`src/rtl/onehot_pkg.sv`:
```
// onehot_pkg: shared definitions for the one-hot stream decoder.
//   buf_state_t      - occupancy state of the 2-entry skid buffer
//   MAX_WIDTH        - widest one-hot vector the helpers can build
//   pos_to_onehot()  - position code to one-hot vector
//                      (returns MAX_WIDTH bits; callers size-cast to WIDTH)
//   pos_out_of_range() - true for a real (non-none) code at or above width
package onehot_pkg;

  typedef enum logic [1:0] {
    EMPTY = 2'd0,
    ONE   = 2'd1,
    FULL  = 2'd2
  } buf_state_t;

  localparam int unsigned MAX_WIDTH = 64;

  // Codes at or above width decode to all-zero rather than wrapping.
  function automatic logic [MAX_WIDTH-1:0] pos_to_onehot(input int unsigned pos,
                                                         input logic        none,
                                                         input int unsigned width);
    logic [MAX_WIDTH-1:0] vec;
    vec = '0;
    if (!none && (pos < width) && (pos < MAX_WIDTH)) begin
      vec = {{(MAX_WIDTH-1){1'b0}}, 1'b1} << pos;
    end
    return vec;
  endfunction

  function automatic logic pos_out_of_range(input int unsigned pos,
                                            input logic        none,
                                            input int unsigned width);
    return !none && (pos >= width);
  endfunction

endpackage

```
`src/rtl/onehot_skid_buf.sv`:
```
// onehot_skid_buf: 2-entry valid/ready skid buffer with registered outputs.
// Ports:
//   clk, reset            - clock, asynchronous active-high reset
//   in_valid/in_ready     - upstream handshake (in_ready is a register)
//   in_data [WIDTH]       - beat to store
//   out_valid/out_ready   - downstream handshake
//   out_data [WIDTH]      - main register contents
module onehot_skid_buf
  import onehot_pkg::*;
#(
  parameter int unsigned WIDTH = 4
) (
  input  logic             clk,
  input  logic             reset,
  input  logic             in_valid,
  output logic             in_ready,
  input  logic [WIDTH-1:0] in_data,
  output logic             out_valid,
  input  logic             out_ready,
  output logic [WIDTH-1:0] out_data
);

  buf_state_t       state;
  logic [WIDTH-1:0] skid_data;
  logic             accept;
  logic             emit;

  assign accept = in_valid && in_ready;
  assign emit   = out_valid && out_ready;

  // in_ready is computed from the next state so it never depends
  // combinationally on out_ready; it defaults to 1 and is pulled low only
  // when the buffer is (or becomes) FULL. It resets to 0 so the upstream
  // sees no ready while reset is held.
  always_ff @(posedge clk or posedge reset) begin
    if (reset) begin
      state     <= EMPTY;
      in_ready  <= 1'b0;
      out_valid <= 1'b0;
      out_data  <= '0;
      skid_data <= '0;
    end else begin
      in_ready <= 1'b1;
      case (state)
        EMPTY: begin
          if (accept) begin
            out_data  <= in_data;
            out_valid <= 1'b1;
            state     <= ONE;
          end
        end
        ONE: begin
          if (accept && emit) begin
            out_data <= in_data;
          end else if (accept) begin
            skid_data <= in_data;
            in_ready  <= 1'b0;
            state     <= FULL;
          end else if (emit) begin
            out_valid <= 1'b0;
            state     <= EMPTY;
          end
        end
        FULL: begin
          if (emit) begin
            out_data <= skid_data;
            state    <= ONE;
          end else begin
            in_ready <= 1'b0;
          end
        end
        default: begin
          out_valid <= 1'b0;
          state     <= EMPTY;
        end
      endcase
    end
  end

endmodule

```
`src/rtl/onehot_stream_decoder.sv`:
```
// onehot_stream_decoder: streaming position-code to one-hot decoder.
// Optional feature macro: ONEHOT_STREAM_DECODER_ERR_EN (sticky err flag for
// out-of-range codes); when undefined err is tied to 0.
// Ports:
//   clk, reset            - clock, asynchronous active-high reset
//   in_valid/in_ready     - input handshake (in_ready registered)
//   in_pos [POS_W]        - bit position to set
//   in_none               - emit an all-zero vector, ignore in_pos
//   out_valid/out_ready   - output handshake
//   out_onehot [WIDTH]    - decoded vector
//   err                   - sticky out-of-range flag
module onehot_stream_decoder
  import onehot_pkg::*;
#(
  parameter int unsigned WIDTH = 4,
  parameter int unsigned POS_W = $clog2(WIDTH)
) (
  input  logic             clk,
  input  logic             reset,
  input  logic             in_valid,
  output logic             in_ready,
  input  logic [POS_W-1:0] in_pos,
  input  logic             in_none,
  output logic             out_valid,
  input  logic             out_ready,
  output logic [WIDTH-1:0] out_onehot,
  output logic             err
);

  logic [WIDTH-1:0] decoded;

  assign decoded = WIDTH'(pos_to_onehot(32'(in_pos), in_none, WIDTH));

  onehot_skid_buf #(
    .WIDTH(WIDTH)
  ) u_skid (
    .clk      (clk),
    .reset    (reset),
    .in_valid (in_valid),
    .in_ready (in_ready),
    .in_data  (decoded),
    .out_valid(out_valid),
    .out_ready(out_ready),
    .out_data (out_onehot)
  );

`ifdef ONEHOT_STREAM_DECODER_ERR_EN
  logic err_q;

  // Sticky: any accepted out-of-range code latches err until reset.
  always_ff @(posedge clk or posedge reset) begin
    if (reset) begin
      err_q <= 1'b0;
    end else if (in_valid && in_ready && pos_out_of_range(32'(in_pos), in_none, WIDTH)) begin
      err_q <= 1'b1;
    end
  end

  assign err = err_q;
`else
  assign err = 1'b0;
`endif

endmodule

```
`config.mk`:
```
export PLATFORM = ihp-sg13g2
export DESIGN_NAME = onehot_stream_decoder
export DESIGN_NICKNAME = d
export VERILOG_FILES = /design/src/rtl/onehot_pkg.sv /design/src/rtl/onehot_skid_buf.sv /design/src/rtl/onehot_stream_decoder.sv
export SDC_FILE = /design/constraint.sdc
export NUM_CORES = 1
export LEC_CHECK = 0
export BUFFER_PORTS_ARGS = -buffer_cell sg13g2_buf_2
export CORE_AREA = 20 20 83 86
export CTS_BUF_LIST = sg13g2_buf_8
export CTS_CLUSTER_SIZE = 6
export DETAILED_ROUTE_END_ITERATION = 12
export DIE_AREA = 0 0 103 106
export SLEW_MARGIN = 10
export SYNTH_ARGS = -nofsm -noshare
export SYNTH_HDL_FRONTEND = slang
export SYNTH_SLANG_ARGS = --single-unit
```
`constraint.sdc`:
```
create_clock -name clk -period 1.4 [get_ports clk]
set_clock_uncertainty 0.2 [all_clocks]
set_input_delay 0 -clock clk [delete_from_list [all_inputs] [get_ports clk]]
set_output_delay 0 -clock clk [all_outputs]
set_load 0.005 [all_outputs]
```
==> out/results.md, run 1 <==
| Parameter | This run |
|---|---|
| Outcome | finished, final reports clean |
| I/O pin count | 14 |
| Effective utilization at floorplan | 28.7% |
| Most instantiated library cell after synthesis | mux2_1 |
| Pre-Repair DR Iteration Count | 2 |
| Clock latency reported for the late side of the worst-skew pair | 120 ps |
| Area enclosed by the die boundary | 10900 sq um |
| Main flop type after synthesis | dfrbpq_1 |
| Worst Hold Class | flop to flop |
| Clock input transition at the sequential cells of the worst setup and hold paths | 30 ps |
| Die extent in y | 106 um |
| Storage cell area | 588 sq um |
| Post-synthesis instance total | 53 |
| Worst slew pin tran | 216 ps |
| Global-route wire length before repair | 2740 um |
| Distinct cell type count of the synthesized netlist | 18 |
| Max-slew headroom at the worst pin | 91.4% |
| Maximum number of pins on one net before global-route repair | 9 |
| Final setup violation count | 0 |
| Initial antenna violation count | 0 |
| Portion of the clock cycle consumed by the worst path in the final layout | 93.4% |
| Fraction of layout instances using a drive strength above 1 | 22.4% |
| Final number of hold-violating endpoints | 0 |
| Proportion of synthesized chip area in sequential cells | 54.4% |
| Total power | 1280 uW |
| Via count | 411 |
| Clock Tree Buf Depth | 2 |
| NumNets Final | 85 |
| Leading cell types by count after synthesis | mux2_1 (13), dfrbpq_1 (12) |
| Buffer cell driving the clock tree root | buf_8 |
| Num CTS Buffers | 3 |
| Site row count | 16 |
| Remaining Overflow, GRT | 0 |
| Maximum fanout along the worst path | 3 |
| Routed WL per cell | 22.3 um |
| Chip Width | 103 um |
| Diodes inserted | 0 |
| Overall global routing resource usage | 2.26% |
| Fin Setup TNS | 0 ps |
| Port buffer count | 12 |
| Biggest area contributors in the synthesized netlist | dfrbpq_1 (54%), mux2_1 (22%), a21oi_1 (2.5%) |
| Total of hold buffers inserted after clock tree synthesis | 9 |
| Area of the mapped netlist | 1080 sq um |
| Flip-flop and latch count after synthesis | 12 |
| Count of max-cap constraint violations | 0 |
| Data required time at the worst endpoint | 1210 ps |
| Post-CTS setup buffers | 0 |
| Worst ir drop on vdd | 4.51 mV |
| Final-layout fill cell count | 241 |
| CTS tree | done |
| Areal power density over the cells | 918 nW/um^2 |
| Crit path kind | primary input to flop |
| Final Wtd Congestion | 0.488 |
| Vias in the first global route | 456 |
| H-tree levels | 1 |
| Well Taps | 0 |
| Total count of max-transition violations in the final report | 0 |
| Min Tclk post-route | 1310 ps |
| Library cell with the largest summed area after synthesis | dfrbpq_1 |
| Number of design-rule violations left by the first detailed-router iteration | 16 |
| Static leakage | 0.158 uW |
| Footprint of the multi-input gates | 448 sq um |
| Data arrival time of the worst path | 1110 ps |
| # DRC | 0 |
| Routed via count divided by cell count | 5.41 |
| Core ar. | 3770 sq um |
| Average footprint of a synthesized cell | 20.4 sq um |
| Number of warning messages in the yosys log | 1 |
| Clock sink count | 12 |
| Sum of routed wire length over all layers | 1700 um |
| Residual antenna-violating net count after detailed routing | 0 |
| Post-synthesis to final-layout area growth | 28.9% |
| Unrepaired setup endpoints after global routing | no |
| Fmax achieved | 765 MHz |
| Type of destination of the critical path | flop |
| Share of the synthesized area in the top cell type | 54.4% |
| Worst setup SP type | primary input |
| Syn nets | 60 |
| Cts repair resizes | 0 |
| Pins over their fanout limit | 0 |
==> routing by layer <==
layer   wire length, um  track usage (%)  vias to the layer above
Metal5                0                0                        -
Metal1                -                -                      233
Metal4                4                0                        0
Metal2              968             5.93                      176
Metal3              723             3.49                        2
==> through the flow <==
step	std cells	worst slack [ps]	cell area, sq um	util (%)	hold WS (ps)
4_1_cts	76	117	1390	36.9	118
6_report	76	92.9	1390	36.9	115
5_1_grt	76	20.6	1390	36.9	127
3_3_place_gp	64	276	1180	31.2	39.8
3_5_place_dp	64	257	1180	31.2	41.0
2_1_floorplan	53	310	1080	-	-53.8
==> cell usage in the layout, fill, tap and decap left out <==
master | Yosys | final
buf_1 | 1 | 1
and2_1 | 3 | 3
nand2_1 | 3 | 3
nand2b_1 | 1 | 1
nor3_1 | 2 | 2
a21o_1 | 2 | 2
dfrbpq_1 | 12 | 12
nand2b_2 | 1 | 1
mux2_1 | 13 | 13
or2_1 | 2 | 2
o21ai_1 | 1 | 1
nor2b_1 | 2 | 2
tielo | 1 | 1
a21oi_1 | 3 | 3
buf_8 | 0 | 3
nor2_2 | 1 | 1
buf_2 | 0 | 12
inv_1 | 3 | 3
nand3b_1 | 1 | 1
dlygate4sd3_1 | 0 | 9
==> path summary, 6_finish.rpt <==
path | start | end | slack [ps] | cells past startpoint
max | in_pos[1] | u_skid.skid_data[0]$_DFFE_PP0P_ | 90 | 5
min | u_skid.out_data[0]$_DFFE_PP0P_ | u_skid.out_data[0]$_DFFE_PP0P_ | 120 | 1
max reg2reg | u_skid.state[0]$_DFFE_PP0P_ | u_skid.out_data[2]$_DFFE_PP0P_ | 250 | 4
min reg2reg | u_skid.out_data[0]$_DFFE_PP0P_ | u_skid.out_data[0]$_DFFE_PP0P_ | 120 | 1
max in group asynchronous | reset | u_skid.out_data[2]$_DFFE_PP0P_ | 370 | 4
min in group asynchronous | reset | u_skid.state[0]$_DFFE_PP0P_ | 340 | 3
==> cell families after synthesis <==
group           Yosys count  synth area share (%)
mux                      13                  21.8
compound gates            6                  5.70
buf+inv                   5                  3.52
other cells               1                 0.671
flops                    12                  54.4
simple gates             16                  13.9
==> critical path, cell delays in order <==
cell and delay, ps:
dlygate4sd3_1 360, buf_2 80, nor3_1 160, dlygate4sd3_1 420
mux2_1 90
==> layout make-up <==
class,count,share of cell area (%)
clock buffer,3,5.08
tie,1,0.521
inverter,3,1.17
sequential,12,42.2
timing repair buffer,22,18.9
multi-input combinational,35,32.2
==> flip-flops by register name (all words and copies together) (netlist names) <==
signal,count
u_skid.in_ready,1
u_skid.out_data,4
u_skid.skid_data,4
u_skid.state,2
u_skid.out_valid,1
==> report_power, final <==
part           switching, uW  internal (uW)
Combinational            122            232
Clock                   77.6            158
Sequential              54.7            635
Total                    255           1020
Power figures use the tool's default switching activity.
==> inputs of run 2 (changes only) <==
Settings changed: BUFFER_PORTS_ARGS -buffer_cell sg13g2_buf_2 to -buffer_cell sg13g2_buf_4.
==> out/results.md, run 2 (synthesized netlist as in run 1, its figures left out) <==
| Parameter | This run |
|---|---|
| Max-slew headroom at the worst pin | 92.0% |
| Worst Reg-to-Reg Cells | 4 |
| Worst Setup Slack, final | 84.3 ps |
| Post-route worst hold slack | 7.48 ps |
| Initial antenna violation count | 0 |
| Buffer cell driving the clock tree root | buf_8 |
| Well Taps | 0 |
| Startpoint of the worst register-to-register path | u_skid.state[1]$_DFFE_PP0P_ |
| Overall global routing resource usage | 2.40% |
| Layer carrying the most global-route usage | Metal2 |
| Min Tclk post-route | 1320 ps |
| Core ar. | 3770 sq um |
| Total count of max-transition violations in the final report | 0 |
| Fraction of layout instances using a drive strength above 1 | 22.7% |
| Clock sink count | 12 |
| Vias in the first global route | 431 |
| Worst ir drop on vdd | 6.30 mV |
| NumNets Final | 84 |
| Num CTS Buffers | 3 |
| Chip Width | 103 um |
| Maximum number of pins on one net before global-route repair | 8 |
| Pins over their fanout limit | 0 |
| Pre-Repair DR Iteration Count | 4 |
| H-tree levels | 1 |
| FF-to-FF End | u_skid.out_valid$_DFFE_PP0P_ |
| Cell internal power dissipation | 1050 uW |
| Count of max-cap constraint violations | 0 |
| Final Wtd Congestion | 0.489 |
| Data arrival time of the worst path | 1120 ps |
| Worst-case setup slack after placement | 255 ps |
| Type of destination of the critical path | flop |
| Routed WL per cell | 23.1 um |
| Final number of hold-violating endpoints | 0 |
| Clock Tree Buf Depth | 2 |
| Residual antenna-violating net count after detailed routing | 0 |
| Reg power frac | 52.7% |
| Metal2 track utilization from global routing | 6.30% |
| Fin Setup TNS | 0 ps |
| Final setup violation count | 0 |
| Areal power density over the cells | 909 nW/um^2 |
| Global-route wire length before repair | 2760 um |
| Crit-path most repeated cell | dlygate4sd3_1 |
| Crit path from | in_pos[0] |
| Data required time at the worst endpoint | 1210 ps |
| Crit path kind | primary input to flop |
| Unrepaired setup endpoints after global routing | no |
| Sum of routed wire length over all layers | 1730 um |
| Setup slack of the most critical reg-to-reg path | 220 ps |
| Routing usage on Metal3 | 3.69% |
| Commonest cells after routing, fill and taps aside | mux2_1 (13), buf_4 (12), dfrbpq_1 (12) |
| # DRC | 0 |
| CTS tree | done |
| Share of power burned in combinational logic | 29.6% |
| Outcome | finished, final reports clean |
| Switch Pwr | 262 uW |
| Switching part of the total | 20.0% |
| Effective utilization at floorplan | 28.7% |
| Die extent in y | 106 um |
| Remaining Overflow, GRT | 0 |
| Worst slew pin tran | 200 ps |
| Routing usage on Metal4 | 0% |
| Final HPWL from detailed placement | 1390 um |
| Clock latency reported for the late side of the worst-skew pair | 120 ps |
| Portion of total power attributed to the clock network | 17.7% |
| Port buffer count | 12 |
| Leading cell type in the layout, fill and taps excluded | mux2_1 |
| Regs by FF count | u_skid.out_data x4, u_skid.skid_data x4, u_skid.state x2 |
| Maximum fanout along the worst path | 3 |
| Worst Hold Class | primary input to flop |
| CP cell instances | dlygate4sd3_1 -> buf_4 -> inv_1 -> nor3_1 -> dlygate4sd3_1 -> mux2_1 |
| Clock input transition at the sequential cells of the worst setup and hold paths | 30 ps |
| Via count | 407 |
| Routed via count divided by cell count | 5.43 |
| Post-synthesis to final-layout area growth | 33.4% |
| Diodes inserted | 0 |
| Worst setup SP type | primary input |
| Portion of the clock cycle consumed by the worst path in the final layout | 94.0% |
| Critical path endpoint | u_skid.skid_data[1]$_DFFE_PP0P_ |
| I/O pin count | 14 |
| Number of design-rule violations left by the first detailed-router iteration | 24 |
| Area enclosed by the die boundary | 10900 sq um |
| Fmax achieved | 760 MHz |
| Crit-path max cell delay | 410 ps |
| Slowest stage cell on the critical path | dlygate4sd3_1 |
| Site row count | 16 |
| Static leakage | 0.156 uW |
[run 2: cell types whose count changed in the layout (fill, tap and decap cells not counted)]
cell / previous run / this run
buf_2: 12 / 0
buf_4: 0 / 12
dlygate4sd3_1: 9 / 8
[run 2: worst min-delay path by stage]
stage / from / end / slack, ps / depth (start not counted)
floorplan: out_ready / u_skid.in_ready$_DFF_PP0_ / -50 / 2
global placement: out_ready / u_skid.out_valid$_DFFE_PP0P_ / 40 / 3
detailed placement: out_ready / u_skid.out_valid$_DFFE_PP0P_ / 50 / 3
CTS: in_valid / u_skid.state[0]$_DFFE_PP0P_ / 8 / 4
global route: in_valid / u_skid.state[0]$_DFFE_PP0P_ / 20 / 4
finish: in_valid / u_skid.state[0]$_DFFE_PP0P_ / 7 / 4
[run 2: power groups by stage]
stage,clock network [uW],logic [uW],registers (uW)
detailed placement,0,352,696
finish,232,388,690
floorplan,0,267,683
global placement,0,350,692
global route,251,416,704
CTS,235,388,692
[run 2: metal layers]
metal / wire length [um] / share of wire [%]
Metal5: 0 / 0
Metal4: 20 / 1.2
Metal3: 749 / 43
Metal2: 963 / 56
[run 2: final cells by class]
cell class,instances,area [sq um]
tie,1,7.26
multi-input combinational,35,448
sequential,12,588
clock buffer,3,70.8
inverter,3,16.3
fill,236,2330
timing repair buffer,21,312
[run 2: through the flow]
stage                     std cells  cell area [sq um]  total power, uW  util [%]
after floorplan                  53               1080              950         -
after global placement           64               1240             1040      32.9
after detailed placement         64               1240             1050      32.9
after CTS                        75               1440             1320      38.2
after global routing             75               1440             1370      38.2
final                            75               1440             1310      38.2
[run 2: worst max-delay path, delay by kind of cell]
| family | cells | cell delay [ps] |
|---|---|---|
| multiplexers | 1 | 80 |
| buffers and inverters | 4 | 890 |
| AND/OR/NAND/NOR | 1 | 150 |
[run 2: what timing repair did]
item	4_1_cts	5_1_grt
setup buffers	0	0
hold buffers	8	0
hold endpoints to repair	7	0
gates resized for setup	0	0
==> inputs of run 3 (changes only) <==
Settings changed: RECOVER_POWER set to 50, SKIP_LAST_GASP set to 1.
==> out/results.md, run 3 (synthesized netlist as in run 1, its figures left out) <==
| Parameter | This run |
|---|---|
| Data required time at the worst endpoint | 1210 ps |
| Portion of the clock cycle consumed by the worst path in the final layout | 94.0% |
| Fin Setup TNS | 0 ps |
| Footprint of the multi-input gates | 448 sq um |
| Final setup violation count | 0 |
| Sum of routed wire length over all layers | 1720 um |
| Site row count | 16 |
| Chip Width | 103 um |
| Data arrival time of the worst path | 1120 ps |
| Crit path from | in_pos[0] |
| Worst setup SP type | primary input |
| Diodes inserted | 0 |
| Static leakage | 0.155 uW |
| Worst ir drop on vdd | 6.25 mV |
| Remaining Overflow, GRT | 0 |
| Effective utilization at floorplan | 28.7% |
| Final-layout fill cell count | 236 |
| Fmax achieved | 760 MHz |
| # DRC | 0 |
| Launch instance of the worst min-delay path | in_valid |
| Routed WL per cell | 22.9 um |
| H-tree levels | 1 |
| Initial antenna violation count | 0 |
| Core ar. | 3770 sq um |
| Crit path kind | primary input to flop |
| Unrepaired setup endpoints after global routing | no |
| Number of design-rule violations left by the first detailed-router iteration | 26 |
| Sink of the worst hold path | u_skid.state[0]$_DFFE_PP0P_ |
| Total power | 1300 uW |
| Wire length on Metal3 | 735 um |
| Buffer cell driving the clock tree root | buf_8 |
| FF-to-FF End | u_skid.out_valid$_DFFE_PP0P_ |
| Storage cell area | 588 sq um |
| Global-route wire length before repair | 2760 um |
| Outcome | finished, final reports clean |
| Well Taps | 0 |
| Leading cell type in the layout, fill and taps excluded | mux2_1 |
| Clock Tree Buf Depth | 2 |
| Clock input transition at the sequential cells of the worst setup and hold paths | 30 ps |
| CTS tree | done |
| Clock latency reported for the late side of the worst-skew pair | 120 ps |
| Pins over their fanout limit | 0 |
| Area enclosed by the die boundary | 10900 sq um |
| Fraction of layout instances using a drive strength above 1 | 13.3% |
| Pre-Repair DR Iteration Count | 4 |
| Port buffer count | 12 |
| Commonest cells after routing, fill and taps aside | mux2_1 (13), dfrbpq_1 (12), dlygate4sd3_1 (8) |
| Areal power density over the cells | 899 nW/um^2 |
| Max-slew headroom at the worst pin | 92.1% |
| Num CTS Buffers | 3 |
| Count of max-cap constraint violations | 0 |
| Final HPWL from detailed placement | 1390 um |
| Final Wtd Congestion | 0.489 |
| Post-synthesis to final-layout area growth | 33.4% |
| Highest routed layer | Metal4 |
| Overall global routing resource usage | 2.40% |
| Via count | 410 |
| Residual antenna-violating net count after detailed routing | 0 |
| Metal2 Routed Length | 964 um |
| Vias in the first global route | 431 |
| Maximum number of pins on one net before global-route repair | 8 |
| Total count of max-transition violations in the final report | 0 |
| NumNets Final | 84 |
| Worst-case setup slack after placement | 255 ps |
| Worst Reg-to-Reg Cells | 4 |
| Metal4 layer wire length in the routed design | 20 um |
| Final number of hold-violating endpoints | 0 |
| Setup slack of the most critical reg-to-reg path | 230 ps |
| Type of destination of the critical path | flop |
| Regs by FF count | u_skid.out_data x4, u_skid.skid_data x4, u_skid.state x2 |
| Clock sink count | 12 |
| Min Tclk post-route | 1320 ps |
| Die extent in y | 106 um |
| Worst Setup Slack, final | 84.3 ps |
| Routed via count divided by cell count | 5.47 |
| Maximum fanout along the worst path | 3 |
| Worst Hold Class | primary input to flop |
| Worst slew pin tran | 198 ps |
| I/O pin count | 14 |
| Number of stages on the worst hold path | 4 |
| Startpoint of the worst register-to-register path | u_skid.state[1]$_DFFE_PP0P_ |
==> run 3: cell types whose count changed in the layout (fill, tap and decap cells not counted), sizes merged <==
| cell | delta |
|---|---|
| buf | -7 |
| dlygate4sd2 | +7 |
==> run 3: metal layers <==
metal / track usage (%) / up-vias
Metal1: - / 235
Metal2: 6.30 / 173
Metal3: 3.69 / 2
Metal4: 0 / 0
Metal5: 0 / -
==> run 3: through the flow <==
| stage | std cells | utilization [%] | hold WS, ps | instance area [sq um] |
|---|---|---|---|---|
| after CTS | 75 | 38.2 | 7.67 | 1440 |
| after detailed placement | 64 | 32.9 | 45.7 | 1240 |
| after global placement | 64 | 32.9 | 43.8 | 1240 |
| final | 75 | 38.2 | 9.11 | 1440 |
| after floorplan | 53 | - | -53.8 | 1080 |
| after global routing | 75 | 38.2 | 19.1 | 1440 |
==> run 3: repair_timing <==
item | 4_1_cts | 5_1_grt
hold buffers | 8 | 0
setup buffers | 0 | 0
gates resized for setup | 0 | 0
endpoints found under the hold margin | 7 | 0
==> run 3: report_power, final <==
group          internal [uW]  switching, uW
logic                    247            132
clock network            158           74.2
registers                635           50.7
total                   1040            257
==> run 3: worst max-delay path by stage <==
stage	endpoint	slack [ps]	depth (start not counted)
detailed placement	u_skid.out_data[0]$_DFFE_PP0P_	260	4
floorplan	u_skid.out_data[0]$_DFFE_PP0P_	310	5
finish	u_skid.skid_data[1]$_DFFE_PP0P_	80	6
CTS	u_skid.skid_data[1]$_DFFE_PP0P_	70	6
global route	u_skid.skid_data[1]$_DFFE_PP0P_	6	6
global placement	u_skid.out_data[0]$_DFFE_PP0P_	280	4
==> run 3: area by class of cell <==
type | instances | area share (%)
repair buffers | 21 | 21.6
flip-flops and latches | 12 | 40.8
clock buffers | 3 | 4.91
inverters | 3 | 1.13
multi-input cells | 35 | 31.1
tie cells | 1 | 0.503
==> run 3: critical path: stages <==
cell,delay (ps)
dlygate4sd3_1,350
buf_4,90
inv_1,40
nor3_1,150
dlygate4sd3_1,410
mux2_1,80
